`src/rtl/systolic_sched_pkg.sv`:
```
// Shared project constants and types for the systolic array scheduler.
// Holds the array size, the RAM address widths and the scheduler state type.
package systolic_sched_pkg;

    localparam int SYS_CLK_FREQ = 50_000_000;
    localparam int N_DIM        = 2;
    localparam int OPND_AW      = 8;
    localparam int RES_AW       = 11;
    localparam int CNT_W        = 9;

    typedef enum logic [2:0] {
        ST_IDLE  = 3'd0,
        ST_CLEAR = 3'd1,
        ST_FEED  = 3'd2,
        ST_DRAIN = 3'd3,
        ST_WRITE = 3'd4,
        ST_DONE  = 3'd5
    } sched_state_t;

endpackage

```
`src/rtl/systolic_sched_cnt.sv`:
```
// Loadable 9-bit down-counter with terminal flag.
// It is shared by the FEED and DRAIN phases, and it saturates at zero.
module sched_cnt
    import systolic_sched_pkg::*;
(
    input  logic             clk,
    input  logic             rst_n,
    input  logic             load_i,
    input  logic [CNT_W-1:0] load_val_i,
    input  logic             dec_i,
    output logic [CNT_W-1:0] cnt_o,
    output logic             term_o
);

    logic [CNT_W-1:0] cnt_q;

    always_ff @(posedge clk or negedge rst_n) begin
        if (!rst_n) begin
            cnt_q <= '0;
        end else if (load_i) begin
            cnt_q <= load_val_i;
        end else if (dec_i && (cnt_q != '0)) begin
            cnt_q <= cnt_q - 1'b1;
        end
    end

    assign cnt_o  = cnt_q;
    assign term_o = (cnt_q == '0);

endmodule

```
`src/rtl/systolic_sched.sv`:
```
// Sequencer for one systolic matrix product: CLEAR, FEED, DRAIN, WRITE, DONE.
// Outputs decode from the state register, so an asynchronous reset returns them to 0 at once.
module systolic_sched
    import systolic_sched_pkg::*;
#(
    parameter int N         = N_DIM,
    parameter int DRAIN_CYC = 2 * (N - 1) + 3
) (
    input  logic                  clk,
    input  logic                  rst_n,
    input  logic                  start,
    input  logic [7:0]            k_len,
    input  logic [RES_AW-1:0]     res_idx,
    input  logic                  abort,
    output logic                  owns_ram,
    output logic [OPND_AW-1:0]    ram_rd_addr,
    output logic                  ram_rden,
    output logic [N-1:0][N-1:0]   en_mult,
    output logic [N-1:0][N-1:0]   clr_mult,
    output logic [N-1:0][N-1:0]   en_accum,
    output logic [N-1:0][N-1:0]   clr_accum,
    output logic [RES_AW-1:0]     ram_c_addr,
    output logic                  ram_c_wren,
    output logic                  busy,
    output logic                  done
);

    sched_state_t        state_q, state_d;
    logic [7:0]          kmax_q, kmax_d;
    logic [RES_AW-1:0]   res_q, res_d;

    logic                cnt_load, cnt_dec, cnt_term;
    logic [CNT_W-1:0]    cnt_load_val, cnt_val;
    logic [CNT_W-1:0]    feed_idx;

    sched_cnt u_cnt (
        .clk        (clk),
        .rst_n      (rst_n),
        .load_i     (cnt_load),
        .load_val_i (cnt_load_val),
        .dec_i      (cnt_dec),
        .cnt_o      (cnt_val),
        .term_o     (cnt_term)
    );

    // The counter runs K-1 down to 0 in FEED, so the read index is its distance from K-1.
    assign feed_idx = {1'b0, kmax_q} - cnt_val;

    always_ff @(posedge clk or negedge rst_n) begin
        if (!rst_n) begin
            state_q <= ST_IDLE;
            kmax_q  <= '0;
            res_q   <= '0;
        end else begin
            state_q <= state_d;
            kmax_q  <= kmax_d;
            res_q   <= res_d;
        end
    end

    always_comb begin
        state_d      = state_q;
        kmax_d       = kmax_q;
        res_d        = res_q;
        cnt_load     = 1'b0;
        cnt_load_val = '0;
        cnt_dec      = 1'b0;
        owns_ram     = 1'b0;
        ram_rd_addr  = '0;
        ram_rden     = 1'b0;
        en_mult      = '0;
        clr_mult     = '0;
        en_accum     = '0;
        clr_accum    = '0;
        ram_c_addr   = '0;
        ram_c_wren   = 1'b0;
        done         = 1'b0;
        busy         = (state_q != ST_IDLE);

        unique case (state_q)
            ST_IDLE: begin
                if (start && !abort) begin
                    kmax_d  = k_len - 8'd1;   // k_len=0 wraps to 255, i.e. K=256
                    res_d   = res_idx;
                    state_d = ST_CLEAR;
                end
            end
            ST_CLEAR: begin
                owns_ram     = 1'b1;
                clr_mult     = '1;
                clr_accum    = '1;
                cnt_load     = 1'b1;
                cnt_load_val = {1'b0, kmax_q};
                state_d      = ST_FEED;
            end
            ST_FEED: begin
                owns_ram    = 1'b1;
                ram_rden    = 1'b1;
                ram_rd_addr = feed_idx[OPND_AW-1:0];
                // Operands arrive one cycle after the read, so the MACs start one cycle late.
                if (feed_idx != '0) begin
                    en_mult  = '1;
                    en_accum = '1;
                end
                if (cnt_term) begin
                    cnt_load     = 1'b1;
                    cnt_load_val = CNT_W'(DRAIN_CYC - 1);
                    state_d      = ST_DRAIN;
                end else begin
                    cnt_dec = 1'b1;
                end
            end
            ST_DRAIN: begin
                owns_ram    = 1'b1;
                ram_rd_addr = kmax_q;
                en_mult     = '1;
                en_accum    = '1;
                if (cnt_term) begin
                    state_d = ST_WRITE;
                end else begin
                    cnt_dec = 1'b1;
                end
            end
            ST_WRITE: begin
                ram_c_wren = 1'b1;
                ram_c_addr = res_q;
                state_d    = ST_DONE;
            end
            ST_DONE: begin
                done    = !abort;
                state_d = ST_IDLE;
            end
            default: begin
                state_d = ST_IDLE;
            end
        endcase

        if (abort && (state_q != ST_IDLE)) begin
            state_d = ST_IDLE;
        end
    end

endmodule
```
`config.mk`:
```
export PLATFORM = ihp-sg13g2
export DESIGN_NAME = systolic_sched
export DESIGN_NICKNAME = d
export VERILOG_FILES = /design/src/rtl/systolic_sched_pkg.sv /design/src/rtl/systolic_sched_cnt.sv /design/src/rtl/systolic_sched.sv
export SDC_FILE = /design/constraint.sdc
export NUM_CORES = 1
export LEC_CHECK = 0
export ABC_AREA = 1
export BUFFER_PORTS_ARGS = -buffer_cell sg13g2_buf_4
export CAP_MARGIN = 20
export CORE_MARGIN = 22
export CORE_UTILIZATION = 59
export CTS_BUF_LIST = sg13g2_buf_4
export DETAILED_ROUTE_END_ITERATION = 8
export PLACE_DENSITY = 0.89
export SYNTH_ARGS = -nofsm -noshare
export SYNTH_HDL_FRONTEND = slang
export SYNTH_SLANG_ARGS = --single-unit
```
`constraint.sdc`:
```
create_clock -name clk -period 2.6 [get_ports clk]
set_clock_uncertainty 0.1 [all_clocks]
set_input_delay 0.52 -clock clk [delete_from_list [all_inputs] [get_ports clk]]
set_output_delay 0.52 -clock clk [all_outputs]
set_load 0.01 [all_outputs]
```
`ihp-sg13g2_excerpts/config.mk`:
```
# From ihp-sg13g2/config.mk (excerpt)
# The design's config.mk overrides what is set with ?=.
export DONT_USE_CELLS += \
sg13g2_lgcp_1 \
sg13g2_sighold \
sg13g2_slgcp_1 \
sg13g2_dfrbp_2
export MIN_ROUTING_LAYER    ?= Metal2
export MAX_ROUTING_LAYER    ?= Metal5
```
`ihp-sg13g2_excerpts/tech.lef`:
```
# From ihp-sg13g2/lef/sg13g2_tech.lef (excerpt)
LAYER Metal1
  TYPE ROUTING ;
  DIRECTION HORIZONTAL ;
  PITCH 0.42 ;
  WIDTH 0.16 ;
END Metal1
LAYER Metal2
  TYPE ROUTING ;
  DIRECTION VERTICAL ;
  PITCH 0.48 ;
  WIDTH 0.20 ;
END Metal2
LAYER Metal3
  TYPE ROUTING ;
  DIRECTION HORIZONTAL ;
  PITCH 0.42 ;
  WIDTH 0.20 ;
END Metal3
LAYER Metal4
  TYPE ROUTING ;
  DIRECTION VERTICAL ;
  PITCH 0.48 ;
  WIDTH 0.20 ;
END Metal4
LAYER Metal5
  TYPE ROUTING ;
  DIRECTION HORIZONTAL ;
  PITCH 0.42 ;
  WIDTH 0.20 ;
END Metal5
# From ihp-sg13g2/lef/sg13g2_stdcell.lef (excerpt)
SITE CoreSite
  CLASS CORE ;
  SIZE 0.48 BY 3.78 ;
END CoreSite
```
`ihp-sg13g2_excerpts/setRC.tcl`:
```
# From ihp-sg13g2/setRC.tcl (excerpt)
# kohm/um and pF/um, for estimates until the routed wires are extracted.
set_layer_rc -layer Metal2 -resistance 2.53519E-03 -capacitance 1.69121E-04
set_layer_rc -layer Metal3 -resistance 1.54329E-03 -capacitance 1.82832E-04
set_layer_rc -layer Metal4 -resistance 6.31424E-04 -capacitance 1.66454E-04
set_layer_rc -layer Metal5 -resistance 6.84051E-04 -capacitance 8.57431E-05
set_wire_rc -signal -resistance 2.07259E-03 -capacitance 1.73072E-04
set_wire_rc -clock -resistance 2.48603E-03 -capacitance 1.44812E-04
```
`ihp-sg13g2_excerpts/cells.lib`:
```
/* Parts of the Liberty data used for synthesis and timing (excerpt, values as in the source). It
   holds, for a selection of cell families, the type with the most instances after synthesis of run
   1. It also covers part of the worst setup path after layout of run 1. Delay tables are given for
   some arcs of that path, cut to the rows and columns near its slews and loads. The other tables
   are samples, cut to their first index points. Other cells, attributes and tables are omitted. */
/* ihp-sg13g2/lib/sg13g2_stdcell_typ_1p20V_25C.lib */
library (sg13g2_stdcell_typ_1p20V_25C) {
  delay_model : table_lookup;
  capacitive_load_unit (1,pf);
  leakage_power_unit : "1pW";
  time_unit : "1ns";
  voltage_unit : "1V";
  input_threshold_pct_fall : 50;
  input_threshold_pct_rise : 50;
  nom_temperature : 25;
  nom_voltage : 1.2;
  output_threshold_pct_fall : 50;
  output_threshold_pct_rise : 50;
  slew_lower_threshold_pct_fall : 20;
  slew_lower_threshold_pct_rise : 20;
  slew_upper_threshold_pct_fall : 80;
  slew_upper_threshold_pct_rise : 80;
  operating_conditions (sg13g2_stdcell_typ_1p20V_25C) {
    process : 1;
    temperature : 25;
    voltage : 1.2;
  }
  power_lut_template (POWER_7x7ds1) {
    variable_1 : input_transition_time;
    variable_2 : total_output_net_capacitance;
  }
  lu_table_template (TIMING_DELAY_7x7ds1) {
    variable_1 : input_net_transition;
    variable_2 : total_output_net_capacitance;
  }
  power_lut_template (passive_POWER_7x1ds1) {
    variable_1 : input_transition_time;
  }
  cell (sg13g2_a21oi_2) {
    area : 14.5152;
    pin (Y) {
      direction : "output";
      function : "!((A1*A2)+B1)";
      timing () {
        related_pin : "A1";
        timing_sense : negative_unate;
        timing_type : combinational;
        cell_rise (TIMING_DELAY_7x7ds1) {
          index_1 ("0.0186, 0.0966, 0.174");
          index_2 ("0.001, 0.0468, 0.078");
          values ( \
            "0.0426892, 0.17852, 0.269002", \
            "0.0672979, 0.210893, 0.301835", \
            "0.0802396, 0.238021, 0.330107" \
          );
        }
      }
    }
    pin (A1) {
      direction : "input";
      capacitance : 0.00581304;
    }
    pin (A2) {
      direction : "input";
      capacitance : 0.00608028;
    }
    pin (B1) {
      direction : "input";
      capacitance : 0.00564011;
    }
  }
  cell (sg13g2_buf_4) {
    area : 14.5152;
    pin (X) {
      direction : "output";
      function : "A";
      timing () {
        related_pin : "A";
        timing_sense : positive_unate;
        timing_type : combinational;
        cell_rise (TIMING_DELAY_7x7ds1) {
          index_1 ("0.0966, 0.174, 0.3294");
          index_2 ("0.001, 0.0936, 0.156");
          values ( \
            "0.112562, 0.189354, 0.233147", \
            "0.142069, 0.221334, 0.264958", \
            "0.186016, 0.270647, 0.313167" \
          );
        }
      }
    }
    pin (A) {
      direction : "input";
      capacitance : 0.00370215;
    }
  }
  cell (sg13g2_dfrbpq_1) {
    area : 48.9888;
    cell_leakage_power : 510.516;
    pin (Q) {
      direction : "output";
      function : "IQ";
      timing () {
        related_pin : "CLK";
        timing_sense : non_unate;
        timing_type : rising_edge;
        cell_rise (TIMING_DELAY_7x7ds1) {
          index_1 ("0.0186, 0.0966, 0.174");
          index_2 ("0.0234, 0.039, 0.0648");
          values ( \
            "0.221556, 0.264872, 0.336742", \
            "0.259702, 0.303134, 0.374646", \
            "0.28525, 0.328671, 0.400172" \
          );
        }
      }
    }
    pin (CLK) {
      direction : "input";
      capacitance : 0.00276968;
      internal_power () {
        rise_power (passive_POWER_7x1ds1) {
          index_1 ("0.0186, 0.0966, 0.174");
          values ( \
            "0.0110468, 0.0106605, 0.0106869" \
          );
        }
      }
    }
    pin (D) {
      direction : "input";
      capacitance : 0.00141962;
    }
    pin (RESET_B) {
      direction : "input";
      capacitance : 0.00508666;
    }
    ff (IQ,IQN) {
      clear : "RESET_B'";
      clocked_on : "CLK";
      next_state : "D";
    }
  }
  cell (sg13g2_inv_1) {
    area : 5.4432;
    cell_leakage_power : 63.0032;
    pin (Y) {
      direction : "output";
      function : "!(A)";
    }
    pin (A) {
      direction : "input";
      capacitance : 0.00286745;
    }
  }
  cell (sg13g2_nand2_1) {
    area : 7.2576;
    cell_leakage_power : 81.2456;
    pin (Y) {
      direction : "output";
      function : "!(A*B)";
      internal_power () {
        related_pin : "B";
        rise_power (POWER_7x7ds1) {
          index_1 ("0.0186, 0.0966");
          index_2 ("0.001, 0.0234, 0.039");
          values ( \
            "0.00191815, 0.00206323, 0.00203896", \
            "0.00176814, 0.00192937, 0.00193448" \
          );
        }
      }
    }
    pin (A) {
      direction : "input";
      capacitance : 0.00288593;
    }
    pin (B) {
      direction : "input";
      capacitance : 0.00297812;
    }
  }
  cell (sg13g2_nand2_2) {
    area : 10.8864;
    pin (Y) {
      direction : "output";
      function : "!(A*B)";
      timing () {
        related_pin : "A";
        timing_sense : negative_unate;
        timing_type : combinational;
        cell_fall (TIMING_DELAY_7x7ds1) {
          index_1 ("0.0186, 0.0966");
          index_2 ("0.001, 0.0468, 0.078");
          values ( \
            "0.027759, 0.128487, 0.194985", \
            "0.0486642, 0.169885, 0.237191" \
          );
        }
      }
    }
    pin (A) {
      direction : "input";
      capacitance : 0.00559162;
    }
    pin (B) {
      direction : "input";
      capacitance : 0.00571313;
    }
  }
  cell (sg13g2_nor2b_1) {
    area : 9.072;
    pin (Y) {
      direction : "output";
      function : "!(A+!B_N)";
      timing () {
        related_pin : "A";
        timing_sense : negative_unate;
        timing_type : combinational;
        cell_fall (TIMING_DELAY_7x7ds1) {
          index_1 ("0.0186, 0.0966");
          index_2 ("0.001, 0.0234");
          values ( \
            "0.0218649, 0.0737125", \
            "0.0430792, 0.119788" \
          );
        }
      }
    }
    pin (A) {
      direction : "input";
      capacitance : 0.00292348;
    }
    pin (B_N) {
      direction : "input";
      capacitance : 0.00226593;
    }
  }
}
```
# [After elaboration in Yosys (flattened, before gate mapping)]
# Index checks and enable logic that the tools add are counted.
[totals] reg_bits=31 latch_bits=0 ram_bits=0 mem_bits_ro=0 in_bits=23 n_memories=0
[classes] add_sub_neg=3 mul=0 n_div=0 n_lt_le_gt_ge=0 n_eq_ne=8 shifts=0 muxes=22 bitwise=0 n_reduce_logical=14
[ops] cell="one-hot mux 8 bit (2 select lines)" count=2
[ops] cell="2-to-1 mux 9 bit" count=2
[ops] cell="nonzero test 9 bit" count=2
[ops] cell="2-to-1 mux 3 bit" count=5
[ops] cell="one-hot mux 3 bit (5 select lines)" count=1
[ops] cell="2-to-1 mux 11 bit" count=1
[ops] cell="logical NOT 9 bit" count=1
[ops] cell="!= test 3 bit, second input constant" count=3
[ops] cell="subtractor 8 x 9 -> 9 bit" count=1
[ops] cell="subtractor 9 x 1 -> 9 bit, second input constant" count=1
[ops] cell="2-to-1 mux 4 bit" count=2
[ops] cell="one-hot mux 4 bit (2 select lines)" count=1
[ops] cell="subtractor 8 x 1 -> 8 bit, second input constant" count=1
[ops] cell="2-to-1 mux 1 bit" count=7
[ops] cell="equality test 3 x 2 -> 1 bit, second input constant" count=2
[ops] cell="equality test 3 bit, second input constant" count=2
[ops] cell="equality test 3 x 1 -> 1 bit, second input constant" count=1
[ops] cell="logical AND 1 bit" count=3
[ops] cell="logical NOT 3 bit" count=1
[ops] cell="AND reduction 3 bit" count=1
[ops] cell="nonzero test 3 bit" count=1
[ops] cell="OR reduction 3 bit" count=1
[ops] cell="one-hot mux 1 bit (2 select lines)" count=1
[ops] cell="AND reduction 2 bit" count=1
[ops] cell="other kinds (3)" count=3

# [Logic depth before layout (Yosys ltp)]
# Gate-level depths: netlist of run 1.
[depth] depth_word=6 ltp_mapped=16

# [Cells and area by module]
# Synthesis of run 1 repeated with hierarchy kept, for this count alone.
[unflattened] cells_unflattened=303 area_unflattened_um2=3920.9
[modules_own_cells] mod="systolic_sched" instances=1 cells_each=216 area_each_um2=2852.2 seq_area_each_um2=1077.8
[modules_own_cells] mod="sched_cnt" instances=1 cells_each=87 area_each_um2=1068.7 seq_area_each_um2=440.9

# [Worst setup path before layout of run 1]
# Ideal clock, no wire load.
[synth_path] path_kind="register to output" start="register u_cnt.cnt_q[0], in the netlist u_cnt.cnt_o[0]" end="output en_accum[1] (netlist name)" t_arrival_ps=1340 required_ps=1980 slack_ps=640 path_stages_with_launch=16 cell_sequence="dfrbpq_1 -> nand2_2 -> a21oi_1 -> nand2_1 -> nand3_1 -> nand2_2 -> nand2_1 -> nand2_1 -> nand2_2 -> nand3_1 -> nand2_1 -> nand2_1 -> nand2_1 -> nor2b_1 -> a21oi_1 -> buf_1"
[synth_rtl] item="start: declaration" line_no="systolic_sched_cnt.sv:15" source="logic [CNT_W-1:0] cnt_q;"
[synth_rtl] item="start signal: assignment" line_no="systolic_sched_cnt.sv:21" source="cnt_q <= load_val_i;"
[synth_rtl] item="start signal: assignment" line_no="systolic_sched_cnt.sv:23" source="cnt_q <= cnt_q - 1'b1;"
[synth_rtl] item="end: declaration" line_no="systolic_sched.sv:20" source="output logic [N-1:0][N-1:0] en_accum,"

# [The excerpt's cells in the synthesized netlist of run 1]
[synth_cells_by_type] lib_cell="inv_1" count=43 total_area_um2=234.1
[synth_cells_by_type] lib_cell="nand2_1" count=36 total_area_um2=261.3
[synth_cells_by_type] lib_cell="dfrbpq_1" count=31 total_area_um2=1518.7
[synth_cells_by_type] lib_cell="nor2b_1" count=15 total_area_um2=136.1
[synth_cells_by_type] lib_cell="nand2_2" count=10 total_area_um2=108.9
[synth_cells_by_type] lib_cell="a21oi_2" count=1 total_area_um2=14.5
[synth_cells_by_type] lib_cell="types not in the excerpt (24)" count=151 total_area_um2=1487.5
[synth_cells_by_type] lib_cell="all cells" count=287 total_area_um2=3761.0

# [Worst setup path after layout of run 1, arc by arc]
# Extracted parasitics: loads include the wires, and delays are computed at the effective capacitance, not at the whole load.
[layout_launch] path_kind="register to output" launch_clock_arrival_ns=0.2084
[layout_arcs] lib_cell="dfrbpq_1" pins="CLK to Q" edges="rise to rise" wire_delay_in_ns=0.0000 input_slew_ns=0.0346 fanout=5 output_load_pF=0.0270 cell_delay_ns=0.2390 t_out_ns=0.4475
[layout_arcs] lib_cell="nand2_2" pins="B to Y" edges="rise to fall" wire_delay_in_ns=0.0005 input_slew_ns=0.1152 fanout=3 output_load_pF=0.0116 cell_delay_ns=0.0875 t_out_ns=0.5355
[layout_arcs] lib_cell="a21oi_1" pins="A2 to Y" edges="fall to rise" wire_delay_in_ns=0.0001 input_slew_ns=0.0539 fanout=3 output_load_pF=0.0100 cell_delay_ns=0.1215 t_out_ns=0.6571
[layout_arcs] lib_cell="nand2_1" pins="A to Y" edges="rise to fall" wire_delay_in_ns=0.0000 input_slew_ns=0.1126 fanout=2 output_load_pF=0.0103 cell_delay_ns=0.1044 t_out_ns=0.7615
[layout_arcs] lib_cell="nand3_1" pins="A to Y" edges="fall to rise" wire_delay_in_ns=0.0002 input_slew_ns=0.0825 fanout=2 output_load_pF=0.0107 cell_delay_ns=0.0796 t_out_ns=0.8412
[layout_arcs] lib_cell="nand2_2" pins="A to Y" edges="rise to fall" wire_delay_in_ns=0.0001 input_slew_ns=0.0671 fanout=2 output_load_pF=0.0110 cell_delay_ns=0.0654 t_out_ns=0.9066
[layout_arcs] lib_cell="nand2_1" pins="A to Y" edges="fall to rise" wire_delay_in_ns=0.0001 input_slew_ns=0.0508 fanout=2 output_load_pF=0.0080 cell_delay_ns=0.0541 t_out_ns=0.9608
[layout_arcs] lib_cell="nand2_1" pins="A to Y" edges="rise to fall" wire_delay_in_ns=0.0000 input_slew_ns=0.0550 fanout=2 output_load_pF=0.0092 cell_delay_ns=0.0783 t_out_ns=1.0392
[layout_arcs] lib_cell="nand2_2" pins="A to Y" edges="fall to rise" wire_delay_in_ns=0.0000 input_slew_ns=0.0671 fanout=3 output_load_pF=0.0110 cell_delay_ns=0.0496 t_out_ns=1.0888
[layout_arcs] lib_cell="nand3_1" pins="A to Y" edges="rise to fall" wire_delay_in_ns=0.0001 input_slew_ns=0.0493 fanout=2 output_load_pF=0.0078 cell_delay_ns=0.0964 t_out_ns=1.1853
[layout_arcs] lib_cell="nand2_1" pins="A to Y" edges="fall to rise" wire_delay_in_ns=0.0001 input_slew_ns=0.0884 fanout=2 output_load_pF=0.0069 cell_delay_ns=0.0636 t_out_ns=1.2490
[layout_arcs] lib_cell="nand2_1" pins="A to Y" edges="rise to fall" wire_delay_in_ns=0.0000 input_slew_ns=0.0495 fanout=1 output_load_pF=0.0036 cell_delay_ns=0.0511 t_out_ns=1.3001
[layout_arcs] lib_cell="nand2_1" pins="A to Y" edges="fall to rise" wire_delay_in_ns=0.0000 input_slew_ns=0.0380 fanout=2 output_load_pF=0.0078 cell_delay_ns=0.0490 t_out_ns=1.3490
[layout_arcs] lib_cell="nor2b_1" pins="A to Y" edges="rise to fall" wire_delay_in_ns=0.0001 input_slew_ns=0.0510 fanout=1 output_load_pF=0.0069 cell_delay_ns=0.0471 t_out_ns=1.3962
[layout_arcs] lib_cell="a21oi_2" pins="A1 to Y" edges="fall to rise" wire_delay_in_ns=0.0001 input_slew_ns=0.0344 fanout=8 output_load_pF=0.0354 cell_delay_ns=0.1506 t_out_ns=1.5469
[layout_arcs] lib_cell="buf_4" pins="A to X" edges="rise to rise" wire_delay_in_ns=0.0003 input_slew_ns=0.1706 fanout=1 output_load_pF=0.0159 cell_delay_ns=0.1534 t_out_ns=1.7007
[layout_capture] t_arrival_ns=1.7009 required_ns=1.9800 slack_ns=0.2791

==> results of run 1 <==
[final cells by class]
class	instances	share of cell area, %
Multi-Input combinational cell	190	38.6
Sequential cell	31	32.1
Timing Repair Buffer	74	20.9
Inverter	47	5.63
Clock buffer	9	2.76
Clock inverter	1	0.115
[power by group]
| group | switching, mW | internal (mW) | total (mW) |
|---|---|---|---|
| Combinational | 0.674 | 0.594 | 1.27 |
| Sequential | 0.122 | 0.962 | 1.08 |
| Clock | 0.104 | 0.127 | 0.231 |
| Total | 0.900 | 1.68 | 2.58 |
[cells by family (layout without fill, tap and decap cells)]
| family | after synthesis | after routing | share of synthesized area [%] |
|---|---|---|---|
| AOI/OAI and AO/OA | 50 | 50 | 12.8 |
| xor gates and xnor gates | 7 | 7 | 2.70 |
| muxes | 11 | 11 | 5.31 |
| and+or+nand+nor | 122 | 122 | 27.6 |
| DFF | 31 | 31 | 40.4 |
| buffers and inverters | 66 | 131 | 11.2 |
[timing repair]
item,CTS,global route
resized for setup,0,1
setup endpoints to repair,0,8
endpoints found under the hold margin,0,0
[synth_stat cells (all sizes together)]
| cell type | instances | area share, % |
|---|---|---|
| a21o | 1 | 0.34 |
| a21oi | 15 | 3.8 |
| a221oi | 1 | 0.39 |
| a22oi | 7 | 2.0 |
| and2 | 2 | 0.48 |
| and3 | 1 | 0.34 |
| buf | 19 | 4.1 |
| dfrbpq | 31 | 40 |
| inv | 47 | 7.1 |
| mux2 | 11 | 5.3 |
| nand2 | 46 | 9.8 |
| nand2b | 5 | 1.2 |
| nand3 | 10 | 2.4 |
| nand3b | 1 | 0.34 |
| nor2 | 35 | 7.2 |
| nor2b | 15 | 3.6 |
| nor3 | 5 | 1.6 |
| nor4 | 1 | 0.29 |
| o21ai | 26 | 6.3 |
| or2 | 1 | 0.24 |
| xnor2 | 5 | 1.9 |
| xor2 | 2 | 0.77 |
[stage by stage]
stage,cell area (µm²),hold WS (ns)
final,4730,0.217
after global routing,4730,0.228
after CTS,4730,0.219
after detailed placement,4590,0.209
after global placement,4590,0.207
after floorplan,3760,0.197
[flip-flops by register name, indices dropped and copies added, names as in the netlist]
register and count:
res_q 11, u_cnt.cnt_o 9, kmax_q 8, state_q 3
[path summary, 6_finish.rpt]
check | end | slack (ns) | depth (start not counted)
setup / recovery | en_mult[1] | 0.28 | 15
hold / removal | res_q[6] | 0.22 | 1
setup reg to reg | u_cnt.cnt_o[4] | 0.95 | 12
hold reg to reg | res_q[6] | 0.22 | 1
max in group asynchronous | u_cnt.cnt_o[8] | 1.45 | 3
min in group asynchronous | res_q[0] | 0.38 | 1
[routing by layer]
metal   up-vias  GRT usage (%)
Metal1     1061              -
Metal2      880           16.7
Metal3       43           12.0
Metal4        0         0.0609
Metal5        -              0
[worst register-to-register path, delay by kind of cell (launching register included)]
family,cells,stage delay [ns]
AND/OR/NAND/NOR,9,0.84
AO/OA/AOI/OAI,2,0.16
buffers and inverters,1,0.18
flip-flops,1,0.22
==> summary.md, run 1 <==
| Metric | Value |
|---|---|
| Status | finished, final reports clean |
| Hold buffer count at cts | 0 |
| Transition time at the pin with the least slew margin | 0.243 ns |
| Aggregate global routing overflow | 0 |
| Wire length after detailed routing | 7.59 mm |
| Top-level I/O count | 63 |
| Overall fraction of global-route tracks in use | 7.05% |
| Number of tap cells added at floorplan | 0 |
| Number of detailed-routing iterations run before antenna repair | 4 |
| Worst ir drop on vdd | 5.94 mV |
| Clock latency of the later-clocked register in the worst-skew pair | 0.21 ns |
| Area occupied by registers | 1520 µm² |
| Largest fanout on the critical path | 8 |
| Most common library cell in the layout ignoring fill and taps | buf_4 |
| Post-detailed-route DRC marker count | 0 |
| Critical-path top delay cell | dfrbpq_1 |
| Mean instance size in the synthesized netlist | 13.1 µm² |
| Clk root buf | buf_4 |
| Yosys Warn Count | 1 |
| Die footprint | 15300 µm² |
| Leak | 119 nW |
| Area Growth Syn to Fin | 25.9% |
| Synth cell types | 30 |
| RD Place Congestion | 0.567 |
| Final instance count without filler cells | 352 |
| Final core area utilization | 78.6% |
| Worst path buffer plus inverter count | 1 |
| Wire length of the first global-routing pass | 12.1 mm |
| Clock-pin slew on the worst setup and hold paths | 0.03 ns |
| Overall power after layout | 2.58 mW |
| Post-synthesis net count | 310 |
| TritonCTS sink count | 31 |
| Number of setup violations in the final report | 0 |
| Sequential area share after synthesis | 40.4% |
| Die Y-Extent | 124 µm |
| Part of the cycle the worst path needs | 89.3% |
| CTS Buf Count | 9 |
| Effective utilization at floorplan | 62.4% |
| Filler cells | 263 |
| Drt wl/cell | 21.6 µm |
| Worst min path class | flop to flop |
| Number of diodes added for antenna fixing | 0 |
| Max transition margin | 90.3% |
| Placed cell count | 342 |
| Average via count per standard cell | 5.64 |
| H-tree depth | 3 |
| Area taken by multi-input logic gates | 1830 µm² |
| Worst reg2reg path startpoint | u_cnt.cnt_o[1] |
| Synthesized flop and latch total | 31 |
| Initial antenna violation count | 0 |
| Max cap viols | 0 |
| Core box area | 6020 µm² |
| Number of I/O port buffers | 62 |
| Buffer levels on the longest clock path | 2 |
| Hold wc startpoint | res_q[6] |
| Layout Nets | 376 |
| Launch point of the critical path | u_cnt.cnt_o[1] |
| Post-layout worst setup margin | 0.279 ns |
| Wire length on Metal2 | 3.76 mm |
| Min Clock Period, post-route | 2.32 ns |
| Place WS | 0.364 ns |
| Vias in the first global route | 1996 |
| Fin. Hold Viols | 0 |
| Total via count after detailed routing | 1984 |
| Fmax achieved | 431 MHz |
| Highest layer used for signal routing | Metal4 |
| Crit path required time | 1.98 ns |
| CP Launch Type | flop |
| Commonest cells after routing, fill and taps aside | buf_4 (71), inv_1 (44), nand2_1 (36), dfrbpq_1 (31), nor2_1 (30) |
| Number of violations reported at the end of detailed-routing iteration 0 | 117 |
| CTS tree | done |
| Final Slew Violations | 0 |
| Post-synthesis cell area | 3760 µm² |
| Post-route setup TNS | 0 ns |
| Amount of wire on Metal3 after detailed routing | 3.61 mm |
| Worst Setup End Kind | output pin |
| Setup repair after global routing missed its margin | no |
| Delay contributed by the slowest stage of the critical path | 0.24 ns |
| DPL Wire Length | 6.37 mm |
| Category of cells accounting for the largest share of critical-path delay | simple AND/OR/NAND/NOR gates |
| Worst path most repeated cell | nand2_1 |
| Number of post-CTS setup repair buffers | 0 |
| Share of final-layout standard cells stronger than drive strength 1 | 26.7% |
| Setup Crit Path Kind | flop to output pin |
| Die boundary width | 124 µm |
| Number of max-fanout violations in the final report | 0 |
| Pwr dens | 546 nW/µm² |
| CP cell instances | nand2_2 -> a21oi_1 -> nand2_1 -> nand3_1 -> nand2_2 -> nand2_1 -> nand2_1 -> nand2_2 -> nand3_1 -> nand2_1 -> nand2_1 -> nand2_1 -> nor2b_1 -> a21oi_2 -> buf_4 |
| Cell count after synthesis | 287 |
| Post-route antenna net violation count | 0 |
| Data arrival, critical path | 1.70 ns |
| Detailed-routed wire length on Metal4 | 221 µm |
| Row count | 20 |
| Pin count of the biggest net entering global routing | 9 |
(Power assumes the default switching activity.)
==> run 2, diff against run 1 <==
--- a/config.mk
+++ b/config.mk
@@ -9,10 +9,10 @@
 export BUFFER_PORTS_ARGS = -buffer_cell sg13g2_buf_4
 export CAP_MARGIN = 20
 export CORE_MARGIN = 22
-export CORE_UTILIZATION = 59
+export CORE_UTILIZATION = 55
 export CTS_BUF_LIST = sg13g2_buf_4
 export DETAILED_ROUTE_END_ITERATION = 8
-export PLACE_DENSITY = 0.89
+export PLACE_DENSITY = 0.83
 export SYNTH_ARGS = -nofsm -noshare
 export SYNTH_HDL_FRONTEND = slang
 export SYNTH_SLANG_ARGS = --single-unit
==> constraint.sdc (replaced) <==
create_clock -name clk -period 2.23 [get_ports clk]
set_clock_uncertainty 0.1 [all_clocks]
set_input_delay 0.446 -clock clk [delete_from_list [all_inputs] [get_ports clk]]
set_output_delay 0.446 -clock clk [all_outputs]
set_load 0.01 [all_outputs]
==> run 2 against run 1 <==
Net effect:
- wire length decreased by 0.99%
- die area up 4.7%
- sequential share of layout area shrank 0.34 points
- core utilization is 5.1 points lower
- non-clock buffer count up 2
- global-route usage fell by 0.27 points
- critical path type unchanged
- largest cell class unchanged
==> summary.md, run 2 (synthesis gave the netlist of run 1 again) <==
| Metric | Value |
|---|---|
| Final Slew Violations | 0 (unchanged) |
| Average via count per standard cell | 5.31 (-5.8%) |
| Aggregate global routing overflow | 0 (unchanged) |
| Clock latency of the later-clocked register in the worst-skew pair | 0.22 ns (about the same) |
| RD Place Congestion | 0.586 (+3.4%) |
| Worst ir drop on vdd | 6.13 mV (+3.1%) |
| Wire length on Metal2 | 3.82 mm (+1.6%) |
| Most common library cell in the layout ignoring fill and taps | buf_4 |
| Clock-pin slew on the worst setup and hold paths | 0.04 ns (about the same) |
| CTS Buf Count | 9 (unchanged) |
| Place WS | 0.104 ns (-0.261 ns) |
| Core box area | 6550 µm² (+8.8%) |
| Worst Setup End Kind | output pin |
| Filler cells | 312 (+19%) |
| Final core area utilization | 73.4% (-5.1 points) |
| Flip-flop count of the largest register after layout | 11 (unchanged) |
| Die boundary width | 127 µm (+2.3%) |
| Vias in the first global route | 1975 (-1.1%) |
| Wire length of the first global-routing pass | 11.9 mm (-1.4%) |
| Part of the cycle the worst path needs | 92.9% |
| CTS tree | done |
| Post-route antenna net violation count | 0 (unchanged) |
| Register bank with the most flops | res_q |
| Share of final-layout standard cells stronger than drive strength 1 | 30.8% (+4.1 points) |
| Leak | 145 nW (+21%) |
| DPL Wire Length | 6.37 mm (about the same) |
| H-tree depth | 3 (unchanged) |
| Setup Crit Path Kind | flop to output pin |
| Number of max-fanout violations in the final report | 0 (unchanged) |
| Worst Reg-to-Reg Cells | 13 (+1) |
| Overall fraction of global-route tracks in use | 6.79% (-0.27 points) |
| Max transition margin | 87.8% (-2.5 points) |
| Layout Nets | 378 (+0.53%) |
| Total via count after detailed routing | 1879 (-5.3%) |
| Wire length after detailed routing | 7.52 mm (-0.99%) |
| Worst R2R End | u_cnt.cnt_o[1] |
| CP Launch Type | flop |
| Post-detailed-route DRC marker count | 0 (unchanged) |
| Number of detailed-routing iterations run before antenna repair | 4 (unchanged) |
| Drt wl/cell | 21.2 µm (-1.5%) |
| Fin. Hold Viols | 0 (unchanged) |
| Transition time at the pin with the least slew margin | 0.307 ns (+0.0639 ns) |
| Highest layer used for signal routing | Metal4 |
| Worst reg2reg path startpoint | u_cnt.cnt_o[1] |
| Number of setup violations in the final report | 0 (unchanged) |
| Die footprint | 16100 µm² (+4.7%) |
| Launch point of the critical path | kmax_q[0] |
| Pwr dens | 636 nW/µm² (+17%) |
| Worst min path class | flop to flop |
| Number of diodes added for antenna fixing | 0 (unchanged) |
| Amount of wire on Metal3 after detailed routing | 3.58 mm (-0.91%) |
| Row count | 21 (+5.0%) |
| Effective utilization at floorplan | 57.4% (-5.0 points) |
| Min Clock Period, post-route | 2.07 ns |
| Number of tap cells added at floorplan | 0 (unchanged) |
| Critical path destination | en_accum[1] |
| Status | finished, final reports clean |
| TritonCTS sink count | 31 (unchanged) |
| Post-layout worst setup margin | 0.159 ns (-0.120 ns) |
| Largest fanout on the critical path | 8 (unchanged) |
| Commonest cells after routing, fill and taps aside | buf_4 (70), inv_1 (42), nand2_1 (33), nor2_1 (27) |
| Overall power after layout | 3.06 mW (+18%) |
| Fmax achieved | 483 MHz |
| Pin count of the biggest net entering global routing | 9 (unchanged) |
| Top-level I/O count | 63 (unchanged) |
| Number of violations reported at the end of detailed-routing iteration 0 | 65 (-44%) |
| Clk root buf | buf_4 |
| Max cap viols | 0 (unchanged) |
| Buffer levels on the longest clock path | 2 (unchanged) |
| Setup slack of the worst register-to-register path | 0.56 ns (-0.39 ns) |
| Final instance count without filler cells | 354 (+0.57%) |
| Area Growth Syn to Fin | 28.0% |
| Crit path required time | 1.68 ns (-0.30 ns) |
| Initial antenna violation count | 0 (unchanged) |
| Number of I/O port buffers | 62 (unchanged) |
| Hold buffer count at cts | 0 (unchanged) |
| Placed cell count | 342 (unchanged) |
| Data arrival, critical path | 1.52 ns (-0.18 ns) |
| Die Y-Extent | 127 µm (+2.3%) |
| Detailed-routed wire length on Metal4 | 118 µm (-47%) |
run 2: worst max-delay path, stage by stage, from the launching register on:
cell and delay [ns]:
dfrbpq_2 0.20, inv_2 0.04, nand2_2 0.06, a21oi_2 0.09, nand2_2 0.06, nand3_1 0.06
nand2_2 0.07, nand2_2 0.04, nand2_2 0.06, nand2_2 0.04, nand2_1 0.05, nand2_1 0.04
nand2_1 0.06, nor2_1 0.06, nor2b_1 0.12, a21oi_2 0.08, buf_8 0.09, buf_4 0.08
run 2: worst min path at each step:
stage	startpoint	end	slack (ns)	cells after the start
after floorplan	kmax_q[2]	u_cnt.cnt_o[2]	0.20	2
after global placement	res_q[2]	res_q[2]	0.21	1
after detailed placement	res_q[1]	res_q[1]	0.21	1
after CTS	res_q[3]	res_q[3]	0.22	1
after global routing	res_q[3]	res_q[3]	0.22	1
final	res_q[1]	res_q[1]	0.22	1
run 2: per-layer routing:
layer,GRT usage [%],vias to the layer above
Metal4,0,0
Metal1,-,1058
Metal5,0,-
Metal2,15.8,797
Metal3,11.8,24
run 2: area by class of cell:
type	count	area, µm²	area share [%]
Clock inverter	1	5.44	0.113
Multi-Input combinational cell	190	1850	38.5
Clock buffer	9	131	2.71
Timing Repair Buffer	76	1030	21.3
Inverter	47	270	5.62
Sequential cell	31	1530	31.7
run 2: repair_timing:
item | CTS | global route
gates resized for setup | 3 | 13
setup endpoints to repair | 8 | 9
setup buffers | 0 | 2
cloned | 0 | 0
pin swaps | 1 | 1
run 2: power by group:
part | switching, mW | internal [mW]
Clock | 0.121 | 0.148
Combinational | 0.792 | 0.729
Sequential | 0.140 | 1.13
Total | 1.05 | 2.01
run 2: stage by stage:
| step | setup TNS, ns | hold WS [ns] | area (µm²) |
|---|---|---|---|
| 3_3_place_gp | 0 | 0.206 | 4590 |
| 4_1_cts | 0 | 0.219 | 4740 |
| 6_report | 0 | 0.216 | 4810 |
| 2_1_floorplan | 0 | 0.197 | 3760 |
| 5_1_grt | -0.0489 | 0.225 | 4810 |
| 3_5_place_dp | 0 | 0.209 | 4590 |
==> run 3, diff against run 2 <==
--- a/config.mk
+++ b/config.mk
@@ -8,11 +8,12 @@
 export ABC_AREA = 1
 export BUFFER_PORTS_ARGS = -buffer_cell sg13g2_buf_4
 export CAP_MARGIN = 20
-export CORE_MARGIN = 22
-export CORE_UTILIZATION = 55
+export CORE_UTILIZATION = 56
 export CTS_BUF_LIST = sg13g2_buf_4
 export DETAILED_ROUTE_END_ITERATION = 8
-export PLACE_DENSITY = 0.83
+export PLACE_DENSITY = 0.84
+export SLEW_MARGIN = 20
 export SYNTH_ARGS = -nofsm -noshare
 export SYNTH_HDL_FRONTEND = slang
+export SYNTH_HIERARCHICAL = 1
 export SYNTH_SLANG_ARGS = --single-unit
==> run 3 against run 2 <==
Net effect:
- critical path type unchanged
- wire length grew 5.8%
- maximum frequency shrank 1.5%
- setup slack lost 0.032 ns
- combinational power grew 12%
==> summary.md, run 3 <==
| Metric | Value |
|---|---|
| Placed cell count | 360 (+5.3%) |
| Wire length after detailed routing | 7.95 mm (+5.8%) |
| Clock-pin slew on the worst setup and hold paths | 0.04 ns (about the same) |
| Mean instance size in the synthesized netlist | 12.9 µm² (-1.3%) |
| Number of detailed-routing iterations run before antenna repair | 4 (unchanged) |
| Leading area contributor after synthesis | dfrbpq_1 |
| Number of diodes added for antenna fixing | 0 (unchanged) |
| Top cells by area, synth | dfrbpq_1 (39%), nand2_1 (8.7%), o21ai_1 (8.1%), inv_1 (5.7%), nor2_1 (5.2%) |
| Number of tap cells added at floorplan | 0 (unchanged) |
| Wire length of the first global-routing pass | 12.7 mm (+6.0%) |
| Number of max-fanout violations in the final report | 0 (unchanged) |
| Hold wc startpoint | res_q[4] |
| Status | finished, final reports clean |
| Total via count after detailed routing | 1996 (+6.2%) |
| Most common library cell in the layout ignoring fill and taps | buf_4 |
| Leak | 135 nW (-6.6%) |
| Effective utilization at floorplan | 59.5% (+2.1 points) |
| Setup Crit Path Kind | flop to output pin |
| Die footprint | 14100 µm² (-12%) |
| Worst R2R End | u_cnt/cnt_o[3] |
| Commonest cells after routing, fill and taps aside | buf_4 (69), nand2_1 (44), inv_1 (41), o21ai_1 (35), nor2_1 (27) |
| Post-synthesis cell area | 3920 µm² (+4.2%) |
| Pwr dens | 646 nW/µm² (+1.6%) |
| Part of the cycle the worst path needs | 94.3% (+1.4 points) |
| Post-route antenna net violation count | 0 (unchanged) |
| Final Slew Violations | 0 (unchanged) |
| Filler cells | 325 (+4.2%) |
| Average via count per standard cell | 5.32 (+0.28%) |
| RD Place Congestion | 0.476 (-19%) |
| Cell count after synthesis | 303 (+5.6%) |
| Number of setup violations in the final report | 0 (unchanged) |
| Pin count of the biggest net entering global routing | 9 (unchanged) |
| Fin. Hold Viols | 0 (unchanged) |
| Min Clock Period, post-route | 2.10 ns (+0.0318 ns) |
| Row count | 21 (unchanged) |
| Layout Nets | 399 (+5.6%) |
| Number of I/O port buffers | 62 (unchanged) |
| Sequential area share after synthesis | 38.7% (-1.6 points) |
| Worst min path class | flop to flop |
| Core box area | 6590 µm² (+0.58%) |
| Clock latency of the later-clocked register in the worst-skew pair | 0.22 ns (about the same) |
| CP Launch Type | flop |
| Synthesized flop and latch total | 31 (unchanged) |
| Initial antenna violation count | 0 (unchanged) |
| Overall fraction of global-route tracks in use | 8.07% (+1.3 points) |
| Share of the synthesized area in the top cell type | 38.7% (-1.6 points) |
| End of the worst hold path | res_q[4] |
| Crit path required time | 1.68 ns (about the same) |
| Fmax achieved | 476 MHz (-1.5%) |
| Die Y-Extent | 119 µm (-6.3%) |
| Setup slack of the worst register-to-register path | 0.27 ns (-0.29 ns) |
| Most repeated cell in the gate-level netlist after synthesis | nand2_1 |
| Worst Setup End Kind | output pin |
| Worst ir drop on vdd | 12.5 mV (+100%) |
| Number of violations reported at the end of detailed-routing iteration 0 | 106 (+63%) |
| H-tree depth | 3 (unchanged) |
| Largest fanout on the critical path | 8 (unchanged) |
| Top-level I/O count | 63 (unchanged) |
| CTS Buf Count | 9 (unchanged) |
| Area Growth Syn to Fin | 27.9% (about the same) |
| DPL Wire Length | 6.40 mm (+0.48%) |
| Worst Reg-to-Reg Cells | 14 (+1) |
| CTS tree | done |
| TritonCTS sink count | 31 (unchanged) |
| Buffer levels on the longest clock path | 2 (unchanged) |
| Final instance count without filler cells | 375 (+5.9%) |
| Max cap viols | 0 (unchanged) |
| Synth cell types | 29 (-3.3%) |
| Max transition margin | 85.6% (-2.2 points) |
| Most common library cells after synthesis | nand2_1 (47), inv_1 (41), o21ai_1 (35) |
| Post-detailed-route DRC marker count | 0 (unchanged) |
| Vias in the first global route | 2056 (+4.1%) |
| Yosys Warn Count | 4 (+3) |
| Clk root buf | buf_4 |
| Top_reg_cell synth | dfrbpq_1 |
| Flip-flop count of the largest register after layout | 11 (unchanged) |
| Data arrival, critical path | 1.56 ns (+0.04 ns) |
| Number of cells on the worst hold path | 1 (unchanged) |
| Worst reg2reg path startpoint | u_cnt/cnt_o[1] |
| Transition time at the pin with the least slew margin | 0.362 ns (+0.0548 ns) |
| Aggregate global routing overflow | 0 (unchanged) |
| Hold WS | 0.217 ns (+0.00132 ns) |
| Register bank with the most flops | res_q |
| Post-synthesis net count | 326 (+5.2%) |
| Drt wl/cell | 21.2 µm (-0.14%) |
| Share of final-layout standard cells stronger than drive strength 1 | 27.5% (-3.3 points) |
| Die boundary width | 119 µm (-6.3%) |
## run 3: where the power goes
group          internal [mW]  switching (mW)
Clock                  0.149           0.133
Combinational          0.819           0.883
Sequential              1.12           0.135
## run 3: through the flow
step,TNS [ns],utilization [%],instance area [µm²],setup WS [ns],power [mW]
6_report,0,76.1,5010,0.127,3.24
5_1_grt,-0.0607,76.1,5010,-0.00914,3.46
4_1_cts,0,74.6,4920,0.0127,3.18
3_5_place_dp,0,72.5,4780,0.234,2.88
3_3_place_gp,0,72.5,4780,0.306,2.84
2_1_floorplan,0,-,3920,0.393,2.33
## run 3: kinds of logic after synthesis
group | Yosys count | share of synthesized area (%)
compound gates | 44 | 10.6
xor+xnor | 16 | 5.92
buf+inv | 63 | 9.95
flops | 31 | 38.7
mux | 11 | 5.09
other cells | 1 | 0.185
simple gates | 137 | 29.5
## run 3: timing repair
action / in CTS / in global routing
gates resized for setup: 1 / 11
gates cloned: 0 / 0
pin swaps: 1 / 6
hold endpoints to repair: 0 / 0
setup buffers: 0 / 5
setup endpoints to repair: 8 / 8
hold buffers: 0 / 0
## run 3: cell type report
| cell class | count | area [µm²] | share of cell area (%) |
|---|---|---|---|
| inverters | 43 | 243 | 4.85 |
| multi-input cells | 208 | 2020 | 40.3 |
| tie cells | 1 | 7.26 | 0.145 |
| clock buffers | 9 | 131 | 2.61 |
| flip-flops and latches | 31 | 1530 | 30.5 |
| repair buffers | 82 | 1080 | 21.5 |
| clock inverters | 1 | 5.44 | 0.109 |
## run 3: metal layers
layer	track usage (%)	vias up	routed length, µm
Metal4	0	0	183
Metal5	0	-	0
Metal1	-	1106	-
Metal2	21.7	852	4550
Metal3	11.8	38	3230
## run 3: worst max-delay path by stage
stage                   startpoint     endpoint  slack, ns  cells past startpoint
global route        u_cnt/cnt_o[1]   en_mult[3]     -0.009                     13
finish              u_cnt/cnt_o[1]  en_accum[2]       0.13                     19
CTS                 u_cnt/cnt_o[1]   en_mult[1]       0.01                     18
floorplan           u_cnt/cnt_o[0]  en_accum[1]       0.39                     15
detailed placement  u_cnt/cnt_o[0]   en_mult[1]       0.23                     18
global placement    u_cnt/cnt_o[0]  en_accum[0]       0.31                     16
## run 3: worst max-delay path, stage by stage (launching register included)
cell and delay, ns:
dfrbpq_2 0.20, inv_2 0.03, nor2_1 0.03, o21ai_1 0.15, nand2_2 0.07, nand2_2 0.05
nand2_2 0.05, nand2_2 0.04, nand2_2 0.05, nand2_2 0.05, nand2_2 0.05, nand2_2 0.05
nand2_2 0.06, nand2_2 0.05, nand2b_1 0.08, nand2_2 0.05, nor2b_2 0.03, a21oi_2 0.07
buf_8 0.10, buf_4 0.09
